$ cat src/rtl/mem_target_if.sv
// Handshake bundle for mem_target: read-address/read-data and write channels.
// The target uses the slave modport; requesters use master.
interface mem_target_if #(
    parameter int unsigned DATA_WIDTH = 16,
    parameter int unsigned ADDR_WIDTH = 16
);
    logic [ADDR_WIDTH-1:0] r_addr;
    logic                  r_avalid;
    logic                  r_aready;
    logic                  r_dvalid;
    logic [DATA_WIDTH-1:0] r_data;
    logic [ADDR_WIDTH-1:0] w_addr;
    logic [DATA_WIDTH-1:0] w_data;
    logic                  w_valid;
    logic                  w_ready;

    modport slave (
        input  r_addr, r_avalid, w_addr, w_data, w_valid,
        output r_aready, r_dvalid, r_data, w_ready
    );

    modport master (
        output r_addr, r_avalid, w_addr, w_data, w_valid,
        input  r_aready, r_dvalid, r_data, w_ready
    );
endinterface

$ cat src/rtl/mem_target.sv
// Pipelined memory target: write-first storage, READ_LATENCY-deep read pipeline,
// accept counters. Define MEM_TARGET_BACKPRESSURE_EN for LFSR-driven ready stalls.
module mem_target #(
    parameter int unsigned DATA_WIDTH     = 16,
    parameter int unsigned ADDR_WIDTH     = 16,
    parameter int unsigned MEM_DEPTH_LOG2 = 8,
    parameter int unsigned READ_LATENCY   = 2
) (
    input  logic        clk,
    input  logic        reset_n,
    mem_target_if.slave bus,
    output logic [31:0] rd_count,
    output logic [31:0] wr_count
);
    localparam int unsigned DEPTH = 1 << MEM_DEPTH_LOG2;

    logic [MEM_DEPTH_LOG2-1:0] r_idx;
    logic [MEM_DEPTH_LOG2-1:0] w_idx;
    logic                      rd_acc;
    logic                      wr_acc;
    logic [DATA_WIDTH-1:0]     rd_word;
    logic [DATA_WIDTH-1:0]     mem_q [DEPTH];

    logic r_aready_q, r_aready_d;
    logic w_ready_q, w_ready_d;
    logic [31:0] rd_count_q, rd_count_d;
    logic [31:0] wr_count_q, wr_count_d;

    logic [READ_LATENCY-1:0] valid_q, valid_d;
    logic [DATA_WIDTH-1:0]   data_q [READ_LATENCY];
    logic [DATA_WIDTH-1:0]   data_d [READ_LATENCY];

    // Upper address bits deliberately ignored: addresses alias modulo DEPTH.
    logic unused_addr_bits;
    assign unused_addr_bits = ^{bus.r_addr, bus.w_addr};

    assign r_idx  = bus.r_addr[MEM_DEPTH_LOG2-1:0];
    assign w_idx  = bus.w_addr[MEM_DEPTH_LOG2-1:0];
    assign rd_acc = bus.r_avalid & r_aready_q;
    assign wr_acc = bus.w_valid & w_ready_q;

`ifdef MEM_TARGET_BACKPRESSURE_EN
    logic [15:0] lfsr_q, lfsr_d;

    always_comb begin
        lfsr_d     = {lfsr_q[14:0], lfsr_q[15] ^ lfsr_q[13] ^ lfsr_q[12] ^ lfsr_q[10]};
        r_aready_d = lfsr_d[0];
        w_ready_d  = lfsr_d[1];
    end

    always_ff @(posedge clk or negedge reset_n) begin
        if (!reset_n) lfsr_q <= 16'hACE1;
        else          lfsr_q <= lfsr_d;
    end
`else
    always_comb begin
        r_aready_d = 1'b1;
        w_ready_d  = 1'b1;
    end
`endif

    // Write-first: a same-edge write to the read index bypasses storage.
    always_comb begin
        if (wr_acc && (w_idx == r_idx)) rd_word = bus.w_data;
        else                            rd_word = mem_q[r_idx];
    end

    always_ff @(posedge clk) begin
        if (wr_acc) mem_q[w_idx] <= bus.w_data;
    end

    // Data stages only load when a valid token moves in, so the last stage
    // (r_data) holds its value between read responses.
    always_comb begin
        valid_d    = '0;
        valid_d[0] = rd_acc;
        data_d[0]  = rd_acc ? rd_word : data_q[0];
        for (int unsigned i = 1; i < READ_LATENCY; i++) begin
            valid_d[i] = valid_q[i-1];
            data_d[i]  = valid_q[i-1] ? data_q[i-1] : data_q[i];
        end
    end

    always_comb begin
        rd_count_d = rd_count_q + 32'(rd_acc);
        wr_count_d = wr_count_q + 32'(wr_acc);
    end

    always_ff @(posedge clk or negedge reset_n) begin
        if (!reset_n) begin
            r_aready_q <= 1'b0;
            w_ready_q  <= 1'b0;
            rd_count_q <= '0;
            wr_count_q <= '0;
            valid_q    <= '0;
            for (int unsigned i = 0; i < READ_LATENCY; i++) begin
                data_q[i] <= '0;
            end
        end else begin
            r_aready_q <= r_aready_d;
            w_ready_q  <= w_ready_d;
            rd_count_q <= rd_count_d;
            wr_count_q <= wr_count_d;
            valid_q    <= valid_d;
            for (int unsigned i = 0; i < READ_LATENCY; i++) begin
                data_q[i] <= data_d[i];
            end
        end
    end

    assign bus.r_aready = r_aready_q;
    assign bus.w_ready  = w_ready_q;
    assign bus.r_dvalid = valid_q[READ_LATENCY-1];
    assign bus.r_data   = data_q[READ_LATENCY-1];
    assign rd_count     = rd_count_q;
    assign wr_count     = wr_count_q;
endmodule

$ cat src/flat_wrapper.sv
// flat-port wrapper written by rule: the top's interface ports become plain ports
module mem_target_flat 
#(
    parameter int unsigned DATA_WIDTH     = 16,
    parameter int unsigned ADDR_WIDTH     = 16,
    parameter int unsigned MEM_DEPTH_LOG2 = 8,
    parameter int unsigned READ_LATENCY   = 2
)
  (clk, reset_n, rd_count, wr_count, bus_r_addr, bus_r_avalid, bus_w_addr, bus_w_data, bus_w_valid, bus_r_aready, bus_r_dvalid, bus_r_data, bus_w_ready);
  mem_target_if #(.DATA_WIDTH(DATA_WIDTH), .ADDR_WIDTH(ADDR_WIDTH)) bus_i ();
  input  logic clk;
  input  logic reset_n;
  output logic [31:0] rd_count;
  output logic [31:0] wr_count;
  input wire logic [$bits(bus_i.r_addr)-1:0] bus_r_addr;
  input wire logic [$bits(bus_i.r_avalid)-1:0] bus_r_avalid;
  input wire logic [$bits(bus_i.w_addr)-1:0] bus_w_addr;
  input wire logic [$bits(bus_i.w_data)-1:0] bus_w_data;
  input wire logic [$bits(bus_i.w_valid)-1:0] bus_w_valid;
  output wire logic [$bits(bus_i.r_aready)-1:0] bus_r_aready;
  output wire logic [$bits(bus_i.r_dvalid)-1:0] bus_r_dvalid;
  output wire logic [$bits(bus_i.r_data)-1:0] bus_r_data;
  output wire logic [$bits(bus_i.w_ready)-1:0] bus_w_ready;
  assign bus_i.r_addr = bus_r_addr;
  assign bus_i.r_avalid = bus_r_avalid;
  assign bus_i.w_addr = bus_w_addr;
  assign bus_i.w_data = bus_w_data;
  assign bus_i.w_valid = bus_w_valid;
  assign bus_r_aready = bus_i.r_aready;
  assign bus_r_dvalid = bus_i.r_dvalid;
  assign bus_r_data = bus_i.r_data;
  assign bus_w_ready = bus_i.w_ready;
  mem_target #(.DATA_WIDTH(DATA_WIDTH), .ADDR_WIDTH(ADDR_WIDTH), .MEM_DEPTH_LOG2(MEM_DEPTH_LOG2), .READ_LATENCY(READ_LATENCY)) u_core (.clk(clk), .reset_n(reset_n), .bus(bus_i), .rd_count(rd_count), .wr_count(wr_count));
endmodule
$ cat config.mk
export PLATFORM = ihp-sg13g2
export DESIGN_NAME = mem_target_flat
export DESIGN_NICKNAME = d
export VERILOG_FILES = /design/src/rtl/mem_target_if.sv /design/src/rtl/mem_target.sv /design/src/flat_wrapper.sv
export SDC_FILE = /design/constraint.sdc
export NUM_CORES = 2
export LEC_CHECK = 0
export BUFFER_PORTS_ARGS = -buffer_cell sg13g2_buf_1
export CAP_MARGIN = 10
export CORE_MARGIN = 30
export CORE_UTILIZATION = 55
export CTS_CLUSTER_SIZE = 8
export DETAILED_ROUTE_END_ITERATION = 8
export PLACE_DENSITY_LB_ADDON = 0.3
export RECOVER_POWER = 50
export SYNTH_ARGS = -nofsm -noshare
export SYNTH_HDL_FRONTEND = slang
export SYNTH_SLANG_ARGS = --single-unit
$ cat constraint.sdc
create_clock -name clk -period 1.9 [get_ports clk]
set_input_delay 0.095 -clock clk [delete_from_list [all_inputs] [get_ports clk]]
set_output_delay 0.095 -clock clk [all_outputs]
set_load 0.03 [all_outputs]
==> results.txt <==
----------------------------------------------------
[Run status]
  Outcome ... finished, violations left
  Failing checks ... max-fanout violations, negative setup slack

[Pwr]
  Overall Power ... between 200 and 250 mW
  Cell Pwr Density ... 492 nW/um2
  IR Drop Worst-Case VDD ... about 23 mV
  Leakage power figure ... roughly 16000 nW

[Logic synthesis]
  Most used flip-flop cell after synthesis ... dfrbpq_1
  Post-Synthesis Cells ... between 10000 and 15000
  Number of library cell types mapped by synthesis ... 33
  Number of warning messages in the yosys log ... 1
  Total of flip-flops plus latches after synthesis ... approximately 4200
  Part of the Yosys area used for sequential elements ... roughly 58%
  Post-synthesis instance area ... ~350000 um2
  Post-Synthesis Mean Instance Area ... roughly 27 um2

[Worst setup path]
  Critical path startpoint category ... input port
  CP Data Required Time ... between 2 and 2.5 ns
  Depth of the worst register-to-register path ... 9
  Critical Path Max Stage Delay ... approximately 0.23 ns
  Maximum fanout encountered on the critical timing path ... 8
  Crit Path Category ... in2reg
  Worst Setup SP ... bus_r_addr[0]
  Stages on the worst setup path ... 15
  Kind of cell with the highest combined delay on the critical path ... buffers and inverters
  Critical path destination ... u_core.data_q[23]
  Cells along the critical path ... buf_1 -> buf_8 -> buf_8 -> buf_2 -> buf_8 -> buf_1 -> buf_2 -> mux4_1 -> mux4_1 -> a22oi_1 -> buf_2 -> nand4_1 -> buf_4 -> o21ai_1 -> o21ai_1
  Capture instance of the worst register-to-register path ... u_core.data_q[22]
  Element type at the critical path end ... flop
  Worst Path Buf+Inv ... 9
  Register-to-register path setup slack ... -0.02 ns
  Data arrival time at the worst-slack endpoint ... around 2.5 ns
  Critical path's slowest cell ... nand4_1
  Reg2Reg Launch Point ... u_core.mem_q[124][6]

[Drt]
  Final routed wire length divided by cell count ... between 40 and 50 um
  Remaining antenna violation count after routing ... 0
  Number of DRC markers in iteration 0 ... about 9600
  Average via count per standard cell ... around 6.5
  Iteration count of the initial detailed-routing pass ... 7
  Total routed wirelength ... approximately 900 mm
  Routed via count ... 128151
  DR DRC count ... 0

[Place]
  Port buffer count ... around 120
  Post-Place Setup Slack ... -0.884 ns
  Weighted congestion at the end of routability-driven global placement ... between 0.5 and 0.6
  # placed instances ... 18943
  DP Wirelength ... between 600 and 700 mm

[Clock network]
  Root Driver ... buf_16
  Buffers from clock root to sink, at most ... 5
  TritonCTS clock tree ... done
  Worst-path clk slew ... approximately 0.030 ns
  Clock buffer count from CTS ... ~720
  Clock sink count ... 4195
  Insertion delay of the later-clocked pin in the worst-skew pair ... between 0.5 and 0.6 ns
  CTS H-tree depth ... 7

[Global routing]
  Antenna violations before repair ... 23
  Global-route congestion overflow total ... 0
  Wire length of the first global-routing pass ... around 1200 mm
  Largest net degree at the start of global routing ... 17
  GRT Total Usage ... between 10 and 15%
  Vias in the first global route ... around 130k

[Die]
  Die Span Y ... 861 um
  Cell row count ... approximately 210
  Well tap count ... 0
  Number of I/O pins ... around 140
  Core outline area ... 638000 um2
  Total Die Area ... approximately 740000 um2
  Initial core utilization ... 55.2%
  Horiz. Die Dim ... around 860 um

[Layout]
  Synthesis-to-finish area growth ... 27.1%
  Commonest cells after routing, fill and taps aside ... mux2_1, dfrbpq_1, tiehi
  Number of nets at the end of the flow ... 19752
  Number of inserted filler cells in the final layout ... roughly 25000
  Non-filler cells in the finished layout ... 19722
  Fraction of final layout cells with drive strength greater than 1 ... about 14%
  Most frequent standard cell in the layout excluding fill and tap cells ... mux2_1

[Timing]
  Final Hold Fails ... 0
  Setup violations, final ... between 50 and 60
  Final max-slew violation count ... 0
  Fin Clk Skew ... between 0.03 and 0.04 ns
  Final Critical Period ... around 2.1 ns
  Worst slew pin tran ... 0.629 ns
  Relative max-transition margin ... roughly 75%
  RSZ-0062 raised after global routing ... yes
  Maximum clock rate ... between 0.4 and 0.5 GHz
  Post-Route Setup TNS ... -1.57 ns
  Final setup margin ... -0.156 ns
  Period utilisation layout ... 108%
  Number of max-fanout violations in the final report ... 5

[Min path]
  Tightest Hold Check Type ... in2reg
  Hold_sp ... bus_r_addr[5]

[Flow run]
  Max-capacitance violation count ... 0

----------------------------------------------------
==> through the flow <==
step	instance area [um2]	hold slack (ns)	utilization [%]
2_1_floorplan	382000	0.191	-
3_3_place_gp	414000	0.269	64.9
3_5_place_dp	414000	0.271	64.9
4_1_cts	448000	0.00537	70.2
5_1_grt	448000	0.0189	70.2
6_report	448000	0.230	70.2
==> registers in the layout (all words and copies together) (netlist names) <==
signal,count
u_core.data_q,16
u_core.wr_count,32
u_core.bus.r_aready,1
u_core.valid_q,2
u_core.bus.r_data,16
u_core.rd_count,32
u_core.mem_q,4096
==> how the worst min path moves through the flow <==
stage / end / slack, ns / cells after the start
finish: u_core.data_q[31] / 0.23 / 7
global route: u_core.wr_count[2] / 0.02 / 5
CTS: u_core.data_q[31] / 0.005 / 7
detailed placement: u_core.wr_count[31] / 0.27 / 1
global placement: u_core.rd_count[31] / 0.27 / 1
floorplan: u_core.bus.r_data[0] / 0.19 / 0
==> repair_timing <==
item                                   4_1_cts  5_1_grt
endpoints found under the hold margin      473        0
setup buffers                                0       16
gates resized for setup                     12       81
pin swaps                                    3       33
setup endpoints to repair                   35      906
hold buffers                                21        0
==> power breakdown <==
group | total, mW | internal [mW] | switching (mW)
clock | 84.5 | 56.3 | 28.2
combinational | 12.0 | 5.69 | 6.33
sequential | 124 | 123 | 1.09
==> worst reg2reg max path, delay by kind of cell, from the launching register on <==
kind                   cells  stage delay, ns
and+or+nand+nor            1            0.10
DFF                        1            0.18
buffers and inverters      2            0.37
AOI/OAI and AO/OA          4            0.77
muxes                      2            0.38
==> layout make-up <==
type                    count  area, um2  share of cell area, %
clock inverters             2       10.9                0.00243
multi-input cells        7255     134000                   29.8
diodes                      8       43.5                0.00971
inverters                  28        154                 0.0344
clock buffers             736      33400                   7.44
repair buffers           3401      45800                   10.2
flip-flops and latches   4195     206000                   45.8
tie cells                4097      29700                   6.63
==> logic make-up (layout without fill, tap and decap cells) <==
| kind of cell | after synthesis | in the layout | share of synthesized area, % |
|---|---|---|---|
| xor gates and xnor gates | 72 | 72 | 0.296 |
| AOI/OAI and AO/OA | 698 | 698 | 2.05 |
| buffers and inverters | 1608 | 4167 | 3.89 |
| muxes | 5276 | 5276 | 32.5 |
| and+or+nand+nor | 1209 | 1209 | 2.94 |
| other | 1 | 4105 | 0.00206 |
| DFF | 4195 | 4195 | 58.3 |
==> synthesized netlist by cell type (64+ instances only) <==
library cell | instances | share of area (%)
buf_2 | 660 | 1.7
nand2b_1 | 235 | 0.60
nand3_1 | 119 | 0.31
a221oi_1 | 81 | 0.33
nand2_1 | 361 | 0.74
buf_1 | 803 | 1.7
nor2b_1 | 64 | 0.16
mux2_1 | 4325 | 22
o21ai_1 | 278 | 0.72
dfrbpq_1 | 4195 | 58
a21oi_1 | 100 | 0.26
buf_4 | 112 | 0.46
a22oi_1 | 228 | 0.70
mux4_1 | 951 | 10
nor2_1 | 184 | 0.38
==> per-layer routing <==
metal	wire, um	vias up	GRT usage, %
Metal2	430000	61867	34.4
Metal5	5230	-	0.196
Metal3	393000	4623	24.2
Metal1	-	61385	-
Metal4	54300	276	1.62
Note: power is estimated with default switching activity, not from simulation.
